[config.mk]
export PLATFORM = ihp-sg13g2
export DESIGN_NAME = aftab_mem_arbiter
export DESIGN_NICKNAME = d
export VERILOG_FILES = /design/src/rtl/aftab_mem_arbiter_pkg.sv /design/src/rtl/aftab_mem_arbiter_mux2to1.sv /design/src/rtl/aftab_mem_arbiter.sv
export SDC_FILE = /design/constraint.sdc
export NUM_CORES = 1
export LEC_CHECK = 0
export ABC_AREA = 1
export BUFFER_PORTS_ARGS = -buffer_cell sg13g2_buf_2
export CORE_MARGIN = 25
export CORE_UTILIZATION = 24
export CTS_BUF_LIST = sg13g2_buf_16
export DETAILED_ROUTE_END_ITERATION = 6
export SETUP_SLACK_MARGIN = 0.02
export SLEW_MARGIN = 20
export SYNTH_ARGS = -nofsm -noshare
export SYNTH_HDL_FRONTEND = slang
export SYNTH_HIERARCHICAL = 1
export SYNTH_SLANG_ARGS = --single-unit
[constraint.sdc]
create_clock -name clk -period 0.8 [get_ports clk]
set_input_delay 0.12 -clock clk [delete_from_list [all_inputs] [get_ports clk]]
set_output_delay 0.12 -clock clk [all_outputs]
set_load 0.01 [all_outputs]
[src/rtl/aftab_mem_arbiter_pkg.sv]
// Shared encodings for the AFTAB memory arbiter and the pipeline control unit.
// Also holds the tie-break helper the arbiter uses.
package aftab_mem_arbiter_pkg;

    typedef enum logic {
        IDLE = 1'b0,
        BUSY = 1'b1
    } arb_state_e;

    localparam logic GRANT_I = 1'b0;
    localparam logic GRANT_D = 1'b1;

    // prio names the requester that wins the next tie.
    function automatic logic pick_grant(input logic req_i, input logic req_d, input logic prio);
        logic winner;
        if (req_i && req_d) begin
            winner = prio;
        end else if (req_d) begin
            winner = GRANT_D;
        end else begin
            winner = GRANT_I;
        end
        return winner;
    endfunction

endpackage

[src/rtl/aftab_mem_arbiter_mux2to1.sv]
// Two-input multiplexer that steers the granted address onto the memory bus.
module aftab_mux2to1 #(
    parameter int size = 32
) (
    input  logic [size-1:0] i0,
    input  logic [size-1:0] i1,
    input  logic            sel,
    output logic [size-1:0] result
);

    assign result = sel ? i1 : i0;

endmodule

[src/rtl/aftab_mem_arbiter.sv]
// Round-robin arbiter sharing one memory port between fetch (I) and load/store (D),
// with a bounded wait that aborts transactions the memory never completes.
module aftab_mem_arbiter
    import aftab_mem_arbiter_pkg::*;
#(
    parameter int addrWidth     = 32,
    parameter int timeoutCycles = 16
) (
    input  logic                 clk,
    input  logic                 rst,
    input  logic                 reqI,
    input  logic [addrWidth-1:0] addrI,
    input  logic                 reqD,
    input  logic                 writeD,
    input  logic [addrWidth-1:0] addrD,
    input  logic                 memReady,
    output logic [addrWidth-1:0] memAddr,
    output logic                 memRead,
    output logic                 memWrite,
    output logic                 grantSel,
    output logic                 ackI,
    output logic                 ackD,
    output logic                 timeoutErr,
    output logic                 busy
);

    localparam int CNT_W = $clog2(timeoutCycles);
    localparam logic [CNT_W-1:0] CNT_LIMIT = CNT_W'(timeoutCycles - 1);

    arb_state_e       state_q, state_d;
    logic             grant_sel_q, grant_sel_d;
    logic             prio_q, prio_d;
    logic             mem_read_q, mem_read_d;
    logic             mem_write_q, mem_write_d;
    logic             timeout_err_q, timeout_err_d;
    logic [CNT_W-1:0] cnt_q, cnt_d;
    logic             winner_s;

    // State, grant, tie priority, strobes and wait counter registers.
    always_ff @(posedge clk) begin
        if (rst) begin
            state_q       <= IDLE;
            grant_sel_q   <= GRANT_I;
            prio_q        <= GRANT_D;
            mem_read_q    <= 1'b0;
            mem_write_q   <= 1'b0;
            timeout_err_q <= 1'b0;
            cnt_q         <= '0;
        end else begin
            state_q       <= state_d;
            grant_sel_q   <= grant_sel_d;
            prio_q        <= prio_d;
            mem_read_q    <= mem_read_d;
            mem_write_q   <= mem_write_d;
            timeout_err_q <= timeout_err_d;
            cnt_q         <= cnt_d;
        end
    end

    // Arbitration in IDLE; completion, counting and abort in BUSY.
    always_comb begin
        state_d       = state_q;
        grant_sel_d   = grant_sel_q;
        prio_d        = prio_q;
        mem_read_d    = mem_read_q;
        mem_write_d   = mem_write_q;
        timeout_err_d = 1'b0;
        cnt_d         = cnt_q;
        winner_s      = pick_grant(reqI, reqD, prio_q);
        case (state_q)
            IDLE: begin
                if (reqI || reqD) begin
                    state_d     = BUSY;
                    grant_sel_d = winner_s;
                    prio_d      = ~winner_s;
                    mem_write_d = (winner_s == GRANT_D) && writeD;
                    mem_read_d  = !((winner_s == GRANT_D) && writeD);
                    cnt_d       = '0;
                end else begin
                    mem_read_d  = 1'b0;
                    mem_write_d = 1'b0;
                end
            end
            BUSY: begin
                if (memReady) begin
                    state_d     = IDLE;
                    mem_read_d  = 1'b0;
                    mem_write_d = 1'b0;
                end else if (cnt_q == CNT_LIMIT) begin
                    state_d       = IDLE;
                    mem_read_d    = 1'b0;
                    mem_write_d   = 1'b0;
                    timeout_err_d = 1'b1;
                end else begin
                    cnt_d = cnt_q + CNT_W'(1);
                end
            end
            default: begin
                state_d     = IDLE;
                mem_read_d  = 1'b0;
                mem_write_d = 1'b0;
                cnt_d       = '0;
            end
        endcase
    end

    aftab_mux2to1 #(.size(addrWidth)) u_addr_mux (
        .i0     (addrI),
        .i1     (addrD),
        .sel    (grant_sel_q),
        .result (memAddr)
    );

    assign busy       = (state_q == BUSY);
    assign ackI       = busy && memReady && (grant_sel_q == GRANT_I);
    assign ackD       = busy && memReady && (grant_sel_q == GRANT_D);
    assign memRead    = mem_read_q;
    assign memWrite   = mem_write_q;
    assign grantSel   = grant_sel_q;
    assign timeoutErr = timeout_err_q;

endmodule

* After elaboration in Yosys (flattened, before gate mapping)
Index checks and enable logic that the tools add are counted.
Storage, ports and cells: register bits 10, bits in latches 0, bits in writable memories 0, ROM bits 0, input bits 70, logic and storage cells 44, memories 0
Operators by class: add/subtract/negate cells 1, $mul 0, divide/modulo/power cells 0, $lt $le $gt $ge 0, equal/unequal tests 5, shift-type cells 0, multiplexer cells 18, bitwise gates (word level) 3, reductions and logical operators 10
Operators with widths (count):
- two-way mux 32 bit | 1
- two-way mux 4 bit | 3
- two-way mux 1 bit | 10
- case mux 4 bit (2 select lines) | 1
- inequality test 2 bit, second input constant | 3
- case mux 1 bit (2 select lines) | 3
- logical AND 1 bit | 5
- adder 4 x 1 -> 4 bit, second input constant | 1
- == test 4 bit, second input constant | 1
- inequality test 3 x 2 -> 1 bit, second input constant | 1
- inverter 1 bit | 3
- AND reduction 3 bit | 1
- OR reduction 3 bit | 1
- AND reduction 2 bit | 1
- zero test 1 bit | 1
- logical OR 1 bit | 1

* Longest topological paths before layout
Gate-level depths: netlist of run 1.
depth after elaboration 6, mapped depth 7

* Hierarchy
The synthesis of run 1 kept the hierarchy.
By module, submodules not included:
- aftab_mux2to1 | times used 1, cells an instance 104, area an instance 1201.1 um^2
- aftab_mem_arbiter | times used 1, cells an instance 58, area an instance 890.9 um^2

* Worst setup path after synthesis of run 1
Ideal clock, no wire load.
kind reg2reg, from register cnt_q[0], to register cnt_q[1], library setup time 123 ps, arrival time 604 ps, data required time 677 ps, setup slack 74 ps, cell stages (with the launch flop) 8, path buffers 0, period minus slack after synthesis 726 ps, cell sequence dfrbpq_1 -> nand2_2 -> nor2b_2 -> nand2_1 -> nand2_2 -> nand2_2 -> nand2_1 -> a21oi_1
On the way: word-level cells in the longest chain between the ends 4, elaborated cells between the ends (all ways) 7, classes of those cells 1 x add/sub; 2 x eq/ne; 3 x mux; 1 x reduce/logical
Ends and longest elaborated chain:
- from (decl) | line aftab_mem_arbiter.sv:36 | logic [CNT_W-1:0] cnt_q, cnt_d;
- from (signal assigned) | line aftab_mem_arbiter.sv:56 | cnt_q <= cnt_d;
- adder 4 x 1 -> 4 bit | line aftab_mem_arbiter.sv:95 | cnt_d = cnt_q + CNT_W'(1);
- two-way mux 4 bit | line aftab_mem_arbiter.sv:89 | end else if (cnt_q == CNT_LIMIT) begin
- two-way mux 4 bit | line aftab_mem_arbiter.sv:85 | if (memReady) begin
- case mux 4 bit (2 select lines) | line aftab_mem_arbiter.sv:70 | case (state_q)
Several ways; a longest one is shown, not always the timed one. The select of a mux whose other input is x is not followed. A chain may end at the register's enable or synchronous reset.

* Final worst setup path of run 1
from register grant_sel_q (netlist: grantSel), to output memAddr[27]
On the way: word-level cells in the longest chain between the ends 1
Ends and longest elaborated chain:
- from (decl) | line aftab_mem_arbiter.sv:31 | logic grant_sel_q, grant_sel_d;
- from (signal assigned) | line aftab_mem_arbiter.sv:51 | grant_sel_q <= grant_sel_d;
- two-way mux 32 bit | line aftab_mem_arbiter_mux2to1.sv:11 | assign result = sel ? i1 : i0;
- to (decl) | line aftab_mem_arbiter.sv:17 | output logic [addrWidth-1:0] memAddr,
No other way between the ends.

==> impl_metrics.prom, run 1 <==
# TYPE chip_impl_metric gauge
chip_impl_metric{name="dr_total_vias",unit=""} 1312
chip_impl_info{name="min-delay-path-class",value="in2reg"} 1
chip_impl_metric{name="ctsHtreeMaxLevel",unit=""} 1
chip_impl_metric{name="synth_seq_cells",unit=""} 10
chip_impl_metric{name="route.detailed.vias_per_inst",unit=""} 4.37
chip_impl_metric{name="final_critical_path_setup_slack",unit="ns"} -0.0183
chip_impl_metric{name="wl_metal2",unit="mm"} 3.51
chip_impl_metric{name="floorplan.initialDensity",unit="%"} 24.9
chip_impl_metric{name="synthToLayoutAreaGrowth",unit="%"} 69.6
chip_impl_info{name="clock_tree.root_cell",value="sg13g2_buf_16"} 1
chip_impl_info{name="top_layer",value="Metal4"} 1
chip_impl_metric{name="reg2reg_depth",unit=""} 7
chip_impl_metric{name="post_cts_hold_buffer_count",unit=""} 0
chip_impl_metric{name="total_leakage_power",unit="uW"} 0.333
chip_impl_metric{name="totalWireLength",unit="mm"} 7.25
chip_impl_info{name="tritoncts",value="done"} 1
chip_impl_metric{name="metal3_wirelength",unit="mm"} 3.71
chip_impl_metric{name="final_util",unit="%"} 42.2
chip_impl_metric{name="route.detailed.wl_per_inst",unit="um"} 24.2
chip_impl_metric{name="slew_viol_final",unit=""} 0
chip_impl_metric{name="detail_route.drc_violations",unit=""} 0
chip_impl_metric{name="yosys.area.top_type_share",unit="%"} 33.3
chip_impl_metric{name="fp-row-count",unit=""} 24
chip_impl_metric{name="hold-path-cell-count",unit=""} 2
chip_impl_metric{name="global_route_wire_length_before_repair",unit="mm"} 9.78
chip_impl_metric{name="ir_worst_vdd",unit="mV"} 3.67
chip_impl_metric{name="hold_viol_final",unit=""} 0
chip_impl_metric{name="placer_s_final_routability_congestion_estimate",unit=""} 0.606
chip_impl_info{name="rsz_0062_raised_after_global_routing",value="true"} 1
chip_impl_metric{name="yosys_warnings",unit=""} 4
chip_impl_metric{name="worst_skew_pair.late_latency",unit="ns"} 0.12
chip_impl_metric{name="synth-seq-area-share",unit="%"} 23.4
chip_impl_metric{name="postSynthAreaPerCell",unit="um2"} 12.9
chip_impl_metric{name="number_of_global_route_vias_before_repair",unit=""} 1426
chip_impl_metric{name="port_buffers",unit=""} 108
chip_impl_metric{name="detail-route-antenna-nets",unit=""} 0
chip_impl_metric{name="floorplan.die_area",unit="um2"} 20600
chip_impl_info{name="status",value="finished, violations left"} 1
chip_impl_metric{name="synth_area",unit="um2"} 2090
chip_impl_metric{name="layout_worst_path_cycle_share",unit="%"} 102
chip_impl_info{name="kind_of_capture_point_of_the_worst_setup_path",value="output port"} 1
chip_impl_metric{name="globalRouteTotalUtil",unit="%"} 4.54
chip_impl_metric{name="setup_viol_count_final",unit=""} 22
chip_impl_metric{name="timing.final.crit_period",unit="ns"} 0.818
chip_impl_metric{name="top_level_ports",unit=""} 109
chip_impl_metric{name="grt_start_max_net_pins",unit=""} 9
chip_impl_metric{name="die_h",unit="um"} 143
chip_impl_metric{name="num-nets-final",unit=""} 372
chip_impl_metric{name="tap_cells",unit=""} 0
chip_impl_metric{name="finClkSkew",unit="ns"} 0.00103
chip_impl_metric{name="critical_path_required",unit="ns"} 0.68
chip_impl_metric{name="ctsLongestPathBuffers",unit=""} 2
chip_impl_metric{name="wl_metal4",unit="um"} 31
chip_impl_metric{name="total_inserted_antenna_cells",unit=""} 0
chip_impl_info{name="hold_path.startpoint",value="memReady"} 1
chip_impl_metric{name="timing.setup.tns",unit="ns"} -0.181
chip_impl_metric{name="final.hold.worst_slack",unit="ns"} 0.153
chip_impl_metric{name="drt_iter0_drc",unit=""} 58
chip_impl_metric{name="synthesis.instances",unit=""} 162
chip_impl_metric{name="chipWidth",unit="um"} 143
chip_impl_metric{name="fmax",unit="MHz"} 1220
chip_impl_metric{name="number_of_cts_inserted_buffers",unit=""} 3
chip_impl_metric{name="worst-path-max-fanout",unit=""} 8
chip_impl_metric{name="antenna_found_initial",unit=""} 0
chip_impl_metric{name="dp_hpwl",unit="mm"} 6.37
chip_impl_metric{name="fanout_violations",unit=""} 0
chip_impl_metric{name="power-per-cell-area",unit="nW/um2"} 618
chip_impl_info{name="reg2reg_from",value="cnt_q[0]"} 1
chip_impl_metric{name="number_of_different_library_cells_in_the_post_synthesis_netlist",unit=""} 18
chip_impl_info{name="critical_path.startpoint",value="grantSel"} 1
chip_impl_info{name="synth_top_cell_by_area",value="sg13g2_nand2_2"} 1
chip_impl_info{name="criticalPathCategory",value="reg2out"} 1
chip_impl_metric{name="cp.arrival",unit="ns"} 0.70
chip_impl_metric{name="drt_pre_antenna_iters",unit=""} 4
chip_impl_info{name="failed_checks",value="setup timing"} 1
chip_impl_info{name="synth.area.top_cells",value="sg13g2_nand2_2, sg13g2_dfrbpq_1, sg13g2_nand2_1, sg13g2_buf_16, sg13g2_buf_8"} 1
chip_impl_metric{name="drv.max_cap_violation_count",unit=""} 0
chip_impl_metric{name="worst_slew_margin_relative_to_its_limit",unit="%"} 95.3
chip_impl_metric{name="final_layout_size_suffix_gt1_share",unit="%"} 72.0
chip_impl_metric{name="core_area",unit="um2"} 8400
chip_impl_info{name="critical_path.startpoint_type",value="register"} 1
chip_impl_metric{name="clkTransAtPathRegs",unit="ns"} 0.02
chip_impl_metric{name="tightestPinTransition",unit="ns"} 0.119
chip_impl_metric{name="cts.sink_count",unit=""} 10
chip_impl_metric{name="grt-ovfl-total",unit=""} 0
[kinds of logic after synthesis]
kind of cell / synth area share (%)
AO/OA/AOI/OAI: 3.90
buffers and inverters: 15.6
flip-flops: 23.4
other: 0.347
AND/OR/NAND/NOR: 56.7
[state kept, by name, summed over array words and instances (netlist names)]
register,cells
busy,1
cnt_q,4
grantSel,1
memRead,1
memWrite,1
prio_q,1
timeoutErr,1
[per-layer routing]
layer   vias to the layer above  track usage [%]
Metal3                       18             8.68
Metal1                      767                -
Metal5                        -                0
Metal4                        0                0
Metal2                      527             9.54
[power by group]
part / switching [uW] / internal [uW] / total, uW
registers: 11.7 / 706 / 718
clock network: 159 / 545 / 704
logic: 362 / 410 / 772
total: 532 / 1660 / 2190
[final timing paths]
| check | end | slack (ns) |
|---|---|---|
| worst min-delay path | timeoutErr | 0.15 |
| worst max-delay path | memAddr[27] | -0.02 |
| worst min register to register | memWrite | 0.31 |
| worst max register to register | cnt_q[1] | 0.02 |
[synth_stat cells, drive strengths merged]
cell    count
nor2        4
o21ai       3
a21oi       6
nor4        1
nor2b       4
nor3        4
nand2b      3
buf         7
nand2     108
dfrbpq     10
tiehi       1
nand3       3
inv         8
[cell type report]
| type | count | area (um2) |
|---|---|---|
| Fill cell | 551 | 4860 |
| Timing Repair Buffer | 133 | 1410 |
| Multi-Input combinational cell | 136 | 1350 |
| Sequential cell | 10 | 497 |
| Clock buffer | 3 | 136 |
| Inverter | 8 | 79.8 |
| Tie cell | 10 | 72.6 |
[layout by cell type (no fill, tap or decap), types with 2 or more instances in the layout]
master	count
sg13g2_dfrbpq_2	4
sg13g2_buf_2	111
sg13g2_a21oi_1	2
sg13g2_nor3_2	2
sg13g2_buf_8	8
sg13g2_nor2b_1	3
sg13g2_nor2_1	3
sg13g2_nand2b_1	3
sg13g2_a21oi_2	4
sg13g2_nand3_1	3
sg13g2_nand2_2	76
sg13g2_inv_1	5
sg13g2_buf_16	6
sg13g2_nor3_1	2
sg13g2_nand2_1	32
sg13g2_tiehi	10
sg13g2_o21ai_1	3
sg13g2_dfrbpq_1	6
sg13g2_buf_1	11
[worst max-delay path, cell delays in order, from the launching register on]
cell,delay [ns]
sg13g2_dfrbpq_2,0.20
sg13g2_buf_16,0.10
sg13g2_inv_16,0.04
sg13g2_buf_16,0.07
sg13g2_nand2_2,0.03
sg13g2_nand2_2,0.05
sg13g2_buf_8,0.08
[stage by stage]
step	instances	cell area (um2)	worst slack [ns]	total power [uW]
floorplan	171	2160	0.0736	1100
global placement	291	3080	0.0338	1360
detailed placement	291	3080	-0.00114	1370
CTS	296	3420	-0.0270	2170
global route	300	3550	-0.0586	2290
finish	300	3550	-0.0183	2190
[what timing repair did]
item / CTS / global route
gates resized for setup: 24 / 21
endpoints found under the hold margin: 0 / 0
setup buffers: 2 / 4
pin swaps: 1 / 7
endpoints found under the setup margin: 38 / 43
(Power assumes the default switching activity.)
==> inputs of run 2 (changes only) <==
==> constraint.sdc (replaced) <==
create_clock -name clk -period 0.8 [get_ports clk]
set_input_delay 0.04 -clock clk [delete_from_list [all_inputs] [get_ports clk]]
set_output_delay 0.04 -clock clk [all_outputs]
set_load 0.01 [all_outputs]
==> run 2 against run 1 <==
  * The run now ends clean
  * Hold slack got worse by 0.094 ns
  * Routed wire length decreased by 0.69%
  * Flip-flop and latch count unchanged
  * Final cell count decreased by 2.7%
  * Largest power group unchanged
==> impl_metrics.prom, run 2 (synthesis gave the netlist of run 1 again) <==
# TYPE chip_impl_metric gauge
chip_impl_info{name="status",value="finished clean"} 1
chip_impl_metric{name="core_area",unit="um2"} 8400
chip_impl_metric{name="number_of_global_route_vias_before_repair",unit=""} 1451
chip_impl_info{name="critical_path.startpoint",value="cnt_q[2]"} 1
chip_impl_metric{name="total_power",unit="uW"} 2190
chip_impl_metric{name="final_util",unit="%"} 41.4
chip_impl_metric{name="place.detailed.instances",unit=""} 285
chip_impl_metric{name="dr_total_vias",unit=""} 1293
chip_impl_info{name="reg2reg_from",value="cnt_q[2]"} 1
chip_impl_metric{name="power-per-cell-area",unit="nW/um2"} 629
chip_impl_metric{name="port_buffers",unit=""} 108
chip_impl_metric{name="num-nets-final",unit=""} 364
chip_impl_metric{name="final_critical_path_setup_slack",unit="ns"} 0.0130
chip_impl_metric{name="n_fill_cell",unit=""} 537
chip_impl_metric{name="tap_cells",unit=""} 0
chip_impl_metric{name="share_seq_of_total_power",unit="%"} 32.7
chip_impl_metric{name="final-seq-area",unit="um2"} 495
chip_impl_metric{name="drt_iter0_drc",unit=""} 49
chip_impl_info{name="critical_path.startpoint_type",value="register"} 1
chip_impl_info{name="hold_path.startpoint",value="memReady"} 1
chip_impl_metric{name="drt_pre_antenna_iters",unit=""} 4
chip_impl_info{name="clock_tree.root_cell",value="sg13g2_buf_16"} 1
chip_impl_metric{name="die_h",unit="um"} 143
chip_impl_info{name="tritoncts",value="done"} 1
chip_impl_metric{name="finClkSkew",unit="ns"} 0.000253
chip_impl_metric{name="floorplan.initialDensity",unit="%"} 24.9
chip_impl_metric{name="cp.arrival",unit="ns"} 0.77
chip_impl_info{name="criticalPathCategory",value="reg2reg"} 1
chip_impl_metric{name="power_frac_comb",unit="%"} 35.2
chip_impl_metric{name="timing.final.crit_period",unit="ns"} 0.787
chip_impl_metric{name="synthToLayoutAreaGrowth",unit="%"} 66.3
chip_impl_metric{name="chipWidth",unit="um"} 143
chip_impl_metric{name="critical_path_required",unit="ns"} 0.78
chip_impl_metric{name="ctsLongestPathBuffers",unit=""} 2
chip_impl_metric{name="totalWireLength",unit="mm"} 7.20
chip_impl_metric{name="largest_reg_flops",unit=""} 4
chip_impl_metric{name="worst-path-max-fanout",unit=""} 6
chip_impl_metric{name="globalRouteTotalUtil",unit="%"} 4.50
chip_impl_metric{name="total_leakage_power",unit="uW"} 0.341
chip_impl_metric{name="final.hold.worst_slack",unit="ns"} 0.0592
chip_impl_metric{name="grt_start_max_net_pins",unit=""} 9
chip_impl_metric{name="placer_s_final_routability_congestion_estimate",unit=""} 0.600
chip_impl_metric{name="antenna_found_initial",unit=""} 0
chip_impl_info{name="kind_of_capture_point_of_the_worst_setup_path",value="register"} 1
chip_impl_metric{name="clkTransAtPathRegs",unit="ns"} 0.02
chip_impl_metric{name="drv.max_cap_violation_count",unit=""} 0
chip_impl_metric{name="switching_power_as_a_share_of_total_power",unit="%"} 23.8
chip_impl_metric{name="ctsHtreeMaxLevel",unit=""} 1
chip_impl_metric{name="total_inserted_antenna_cells",unit=""} 0
chip_impl_info{name="rsz_0062_raised_after_global_routing",value="true"} 1
chip_impl_info{name="largest_register",value="cnt_q"} 1
chip_impl_metric{name="hold_viol_final",unit=""} 0
chip_impl_metric{name="final_layout_size_suffix_gt1_share",unit="%"} 68.2
chip_impl_metric{name="detail_route.drc_violations",unit=""} 0
chip_impl_metric{name="layout_worst_path_cycle_share",unit="%"} 98.4
chip_impl_metric{name="fanout_violations",unit=""} 0
chip_impl_info{name="final_common_cell",value="sg13g2_buf_2"} 1
chip_impl_info{name="layout_common_cells",value="sg13g2_buf_2, sg13g2_nand2_2, sg13g2_nand2_1"} 1
chip_impl_metric{name="route.detailed.vias_per_inst",unit=""} 4.43
chip_impl_metric{name="top_level_ports",unit=""} 109
chip_impl_metric{name="grt-ovfl-total",unit=""} 0
chip_impl_metric{name="cts.sink_count",unit=""} 10
chip_impl_metric{name="fp-row-count",unit=""} 24
chip_impl_metric{name="post_cts_hold_buffer_count",unit=""} 0
chip_impl_info{name="min-delay-path-class",value="in2reg"} 1
chip_impl_metric{name="dpl_worst_slack",unit="ns"} 0.00633
chip_impl_metric{name="dp_hpwl",unit="mm"} 6.33
chip_impl_metric{name="global_route_wire_length_before_repair",unit="mm"} 9.85
chip_impl_metric{name="detail-route-antenna-nets",unit=""} 0
chip_impl_metric{name="setup_viol_count_final",unit=""} 0
chip_impl_metric{name="fmax",unit="MHz"} 1270
chip_impl_metric{name="worst_slew_margin_relative_to_its_limit",unit="%"} 86.7
chip_impl_metric{name="worst_skew_pair.late_latency",unit="ns"} 0.12
chip_impl_metric{name="cell_internal_pwr",unit="uW"} 1670
chip_impl_metric{name="number_of_cts_inserted_buffers",unit=""} 3
chip_impl_metric{name="switching_power",unit="uW"} 520
chip_impl_metric{name="p_clk_share",unit="%"} 32.1
chip_impl_metric{name="tightestPinTransition",unit="ns"} 0.335
chip_impl_metric{name="multi_input_area",unit="um2"} 1290
chip_impl_metric{name="ir_worst_vdd",unit="mV"} 5.65
chip_impl_metric{name="floorplan.die_area",unit="um2"} 20600
chip_impl_metric{name="route.detailed.wl_per_inst",unit="um"} 24.6
chip_impl_metric{name="finalNonFillerCells",unit=""} 292
chip_impl_metric{name="slew_viol_final",unit=""} 0
==> run 2: through the flow <==
stage	setup TNS, ns	cell area [um2]
2_1_floorplan	0	2160
3_3_place_gp	0	3020
3_5_place_dp	0	3020
4_1_cts	0	3220
5_1_grt	-0.166	3480
6_report	0	3480
==> run 2: worst paths after layout <==
path / depth (start not counted) / slack [ns] / end
hold / removal: 2 / 0.06 / timeoutErr
setup reg to reg: 6 / 0.01 / memWrite
setup / recovery: 6 / 0.01 / memWrite
hold reg to reg: 2 / 0.29 / timeoutErr
==> run 2: power groups by stage <==
stage / combinational (uW) / clock [uW] / sequential, uW
6_report: 771 / 702 / 715
2_1_floorplan: 384 / 0 / 720
4_1_cts: 673 / 714 / 713
3_3_place_gp: 634 / 0 / 718
5_1_grt: 832 / 734 / 717
3_5_place_dp: 644 / 0 / 717
==> run 2: worst max-delay path: stages (launching register included) <==
cell,delay (ns)
sg13g2_dfrbpq_2,0.18
sg13g2_nor2b_2,0.09
sg13g2_nand2_2,0.04
sg13g2_nand2_2,0.09
sg13g2_inv_1,0.08
sg13g2_nand3_1,0.10
sg13g2_o21ai_1,0.06
==> run 2: routing by layer <==
| metal | up-vias | GRT usage (%) | routed length [um] |
|---|---|---|---|
| Metal1 | 752 | - | - |
| Metal2 | 531 | 9.54 | 3520 |
| Metal3 | 10 | 8.52 | 3640 |
| Metal4 | 0 | 0 | 42 |
| Metal5 | - | 0 | 0 |
==> run 2: cell type report <==
class                   count  share of cell area (%)
tie cells                  10                    2.09
inverters                   8                    2.14
multi-input cells         136                    37.2
repair buffers            125                    40.5
flip-flops and latches     10                    14.2
clock buffers               3                    3.91
==> run 2: timing repair <==
item | in CTS | in global routing
endpoints found under the setup margin | 35 | 40
pin swaps | 0 | 2
setup buffers | 1 | 3
resized for setup | 10 | 24
gates cloned | 0 | 0
==> inputs of run 3 (changes only) <==
--- a/config.mk
+++ b/config.mk
@@ -6,11 +6,12 @@
 export NUM_CORES = 1
 export LEC_CHECK = 0
 export ABC_AREA = 1
-export BUFFER_PORTS_ARGS = -buffer_cell sg13g2_buf_2
 export CORE_MARGIN = 25
 export CORE_UTILIZATION = 24
 export CTS_BUF_LIST = sg13g2_buf_16
+export CTS_CLUSTER_SIZE = 8
 export DETAILED_ROUTE_END_ITERATION = 6
+export DONT_BUFFER_PORTS = 1
 export SETUP_SLACK_MARGIN = 0.02
 export SLEW_MARGIN = 20
 export SYNTH_ARGS = -nofsm -noshare
==> constraint.sdc (replaced) <==
create_clock -name clk -period 1 [get_ports clk]
set_input_delay 0.05 -clock clk [delete_from_list [all_inputs] [get_ports clk]]
set_output_delay 0.05 -clock clk [all_outputs]
set_load 0.01 [all_outputs]
==> run 3 against run 2 <==
  * Critical path depth is 1 higher
  * First-iteration DRC count shrank 41%
  * Die area did not move
  * Final cell count down 38%
  * Combinational power down 60%
==> impl_metrics.prom, run 3 (synthesis gave the netlist of run 1 again) <==
# TYPE chip_impl_metric gauge
chip_impl_info{name="critical_path.startpoint_type",value="register"} 1
chip_impl_metric{name="worst_slew_margin_relative_to_its_limit",unit="%"} 87.2
chip_impl_metric{name="detail-route-antenna-nets",unit=""} 0
chip_impl_metric{name="drt_pre_antenna_iters",unit=""} 3
chip_impl_metric{name="worst-path-buf-inv",unit=""} 0
chip_impl_info{name="min-delay-path-class",value="in2reg"} 1
chip_impl_metric{name="synthToLayoutAreaGrowth",unit="%"} 5.81
chip_impl_metric{name="clkTransAtPathRegs",unit="ns"} 0.02
chip_impl_metric{name="grt_start_max_net_pins",unit=""} 9
chip_impl_metric{name="tap_cells",unit=""} 0
chip_impl_metric{name="fmax",unit="MHz"} 1180
chip_impl_metric{name="route.detailed.wl_per_inst",unit="um"} 31.5
chip_impl_metric{name="dr_total_vias",unit=""} 937
chip_impl_metric{name="finClkSkew",unit="ns"} 0.000858
chip_impl_info{name="kind_of_capture_point_of_the_worst_setup_path",value="register"} 1
chip_impl_metric{name="dp_hpwl",unit="mm"} 5.31
chip_impl_metric{name="final.hold.worst_slack",unit="ns"} 0.0651
chip_impl_info{name="final_common_cell",value="sg13g2_nand2_2"} 1
chip_impl_metric{name="final-seq-area",unit="um2"} 492
chip_impl_metric{name="placer_s_final_routability_congestion_estimate",unit=""} 0.614
chip_impl_metric{name="total_leakage_power",unit="uW"} 0.400
chip_impl_metric{name="ctsLongestPathBuffers",unit=""} 2
chip_impl_metric{name="global_route_wire_length_before_repair",unit="mm"} 7.78
chip_impl_info{name="rsz_0062_raised_after_global_routing",value="false"} 1
chip_impl_info{name="critical_path.startpoint",value="cnt_q[0]"} 1
chip_impl_metric{name="number_of_cts_inserted_buffers",unit=""} 3
chip_impl_metric{name="cts.sink_count",unit=""} 10
chip_impl_metric{name="power-per-cell-area",unit="nW/um2"} 656
chip_impl_metric{name="p_clk_share",unit="%"} 38.5
chip_impl_metric{name="cp.arrival",unit="ns"} 0.85
chip_impl_metric{name="ctsHtreeMaxLevel",unit=""} 1
chip_impl_metric{name="total_inserted_antenna_cells",unit=""} 0
chip_impl_info{name="largest_register",value="cnt_q"} 1
chip_impl_metric{name="num-nets-final",unit=""} 254
chip_impl_metric{name="power_frac_comb",unit="%"} 21.5
chip_impl_metric{name="floorplan.initialDensity",unit="%"} 24.9
chip_impl_metric{name="port_buffers",unit=""} 0
chip_impl_metric{name="ir_worst_vdd",unit="mV"} 4.48
chip_impl_metric{name="timing.final.crit_period",unit="ns"} 0.850
chip_impl_metric{name="setup_viol_count_final",unit=""} 0
chip_impl_metric{name="switching_power",unit="uW"} 340
chip_impl_info{name="critical_path.cell_chain",value="nand2_2 > nor2b_2 > nand2_1 > nand2_2 > nand2_2 > nand2_1 > a21oi_1"} 1
chip_impl_info{name="worst_path_max_delay_cell",value="sg13g2_dfrbpq_1"} 1
chip_impl_info{name="clock_tree.root_cell",value="sg13g2_buf_16"} 1
chip_impl_metric{name="share_seq_of_total_power",unit="%"} 40.0
chip_impl_metric{name="totalWireLength",unit="mm"} 5.74
chip_impl_metric{name="die_h",unit="um"} 143
chip_impl_metric{name="multi_input_area",unit="um2"} 1270
chip_impl_metric{name="critical_path_required",unit="ns"} 1.00
chip_impl_metric{name="floorplan.die_area",unit="um2"} 20600
chip_impl_info{name="grt-busiest-layer",value="Metal2"} 1
chip_impl_metric{name="global_route.usage.metal4",unit="%"} 0
chip_impl_metric{name="drt_iter0_drc",unit=""} 29
chip_impl_metric{name="worst_skew_pair.late_latency",unit="ns"} 0.12
chip_impl_metric{name="chipWidth",unit="um"} 143
chip_impl_metric{name="number_of_global_route_vias_before_repair",unit=""} 1002
chip_impl_info{name="layout_common_cells",value="sg13g2_nand2_2, sg13g2_nand2_1, sg13g2_tiehi"} 1
chip_impl_metric{name="detail_route.drc_violations",unit=""} 0
chip_impl_info{name="status",value="finished clean"} 1
chip_impl_metric{name="antenna_found_initial",unit=""} 0
chip_impl_metric{name="route.detailed.vias_per_inst",unit=""} 5.15
chip_impl_info{name="hold_path.startpoint",value="writeD"} 1
chip_impl_metric{name="fp-row-count",unit=""} 24
chip_impl_info{name="criticalPathCategory",value="reg2reg"} 1
chip_impl_info{name="reg2reg_from",value="cnt_q[0]"} 1
chip_impl_metric{name="timing.setup.tns",unit="ns"} 0
chip_impl_metric{name="grt_use_metal2",unit="%"} 7.26
chip_impl_metric{name="top_level_ports",unit=""} 109
chip_impl_metric{name="core_area",unit="um2"} 8400
chip_impl_metric{name="critPathMaxStageDelay",unit="ns"} 0.20
chip_impl_metric{name="n_fill_cell",unit=""} 587
chip_impl_metric{name="tightestPinTransition",unit="ns"} 0.321
chip_impl_info{name="tritoncts",value="done"} 1
chip_impl_info{name="critPathMostFrequentCell",value="sg13g2_nand2_2"} 1
chip_impl_metric{name="use_metal3",unit="%"} 7.23
chip_impl_metric{name="fanout_violations",unit=""} 0
chip_impl_metric{name="cell_internal_pwr",unit="uW"} 1110
chip_impl_metric{name="worst-path-max-fanout",unit=""} 6
chip_impl_metric{name="hold_viol_final",unit=""} 0
chip_impl_metric{name="switching_power_as_a_share_of_total_power",unit="%"} 23.4
chip_impl_metric{name="grt-ovfl-total",unit=""} 0
chip_impl_metric{name="largest_reg_flops",unit=""} 4
chip_impl_metric{name="final_layout_size_suffix_gt1_share",unit="%"} 41.8
chip_impl_metric{name="drv.max_cap_violation_count",unit=""} 0
chip_impl_info{name="crit_family",value="simple AND/OR/NAND/NOR gates"} 1
chip_impl_metric{name="layout_worst_path_cycle_share",unit="%"} 85.0
chip_impl_metric{name="slew_viol_final",unit=""} 0
chip_impl_metric{name="globalRouteTotalUtil",unit="%"} 3.64
==> run 3: routing by layer <==
metal / wire length [um] / part of all wire (%)
Metal2: 2600 / 45
Metal4: 22 / 0.38
Metal5: 0 / 0
Metal3: 3120 / 54
==> run 3: worst register-to-register path, stage by stage, from the launching register on <==
cell,delay [ns]
sg13g2_dfrbpq_1,0.20
sg13g2_nand2_2,0.06
sg13g2_nor2b_2,0.07
sg13g2_nand2_1,0.09
sg13g2_nand2_2,0.08
sg13g2_nand2_2,0.08
sg13g2_nand2_1,0.06
sg13g2_a21oi_1,0.06
==> run 3: final timing paths <==
check / to / slack (ns) / cells after the start
worst max-delay path: cnt_q[3] / 0.15 / 7
worst min-delay path: memWrite / 0.07 / 2
worst max register to register: cnt_q[3] / 0.15 / 7
worst min register to register: cnt_q[3] / 0.30 / 2
==> run 3: cell type report <==
| class | instances | share of cell area [%] |
|---|---|---|
| Tie cell | 10 | 3.28 |
| Multi-Input combinational cell | 136 | 57.3 |
| Timing Repair Buffer | 15 | 7.70 |
| Clock buffer | 3 | 6.15 |
| Sequential cell | 10 | 22.2 |
| Inverter | 8 | 3.36 |
==> run 3: power groups by stage <==
stage / sequential, uW / clock [uW] / combinational (uW)
2_1_floorplan: 576 / 0 / 307
3_3_place_gp: 584 / 0 / 311
3_5_place_dp: 584 / 0 / 315
4_1_cts: 581 / 571 / 322
5_1_grt: 583 / 588 / 349
6_report: 581 / 560 / 312
==> run 3: through the flow <==
stage	instance area, um2	power, uW	cells	utilization [%]	setup slack, ns
2_1_floorplan	2160	884	171	-	0.274
3_3_place_gp	2040	895	177	24.3	0.155
3_5_place_dp	2040	899	177	24.3	0.155
4_1_cts	2210	1470	182	26.3	0.0223
5_1_grt	2210	1520	182	26.3	0.0670
6_report	2210	1450	182	26.3	0.150
==> run 3: repair_timing <==
action	CTS	global route
endpoints found under the setup margin	0	19
hold buffers	2	0
endpoints found under the hold margin	5	0
setup buffers	0	0
resized for setup	0	1
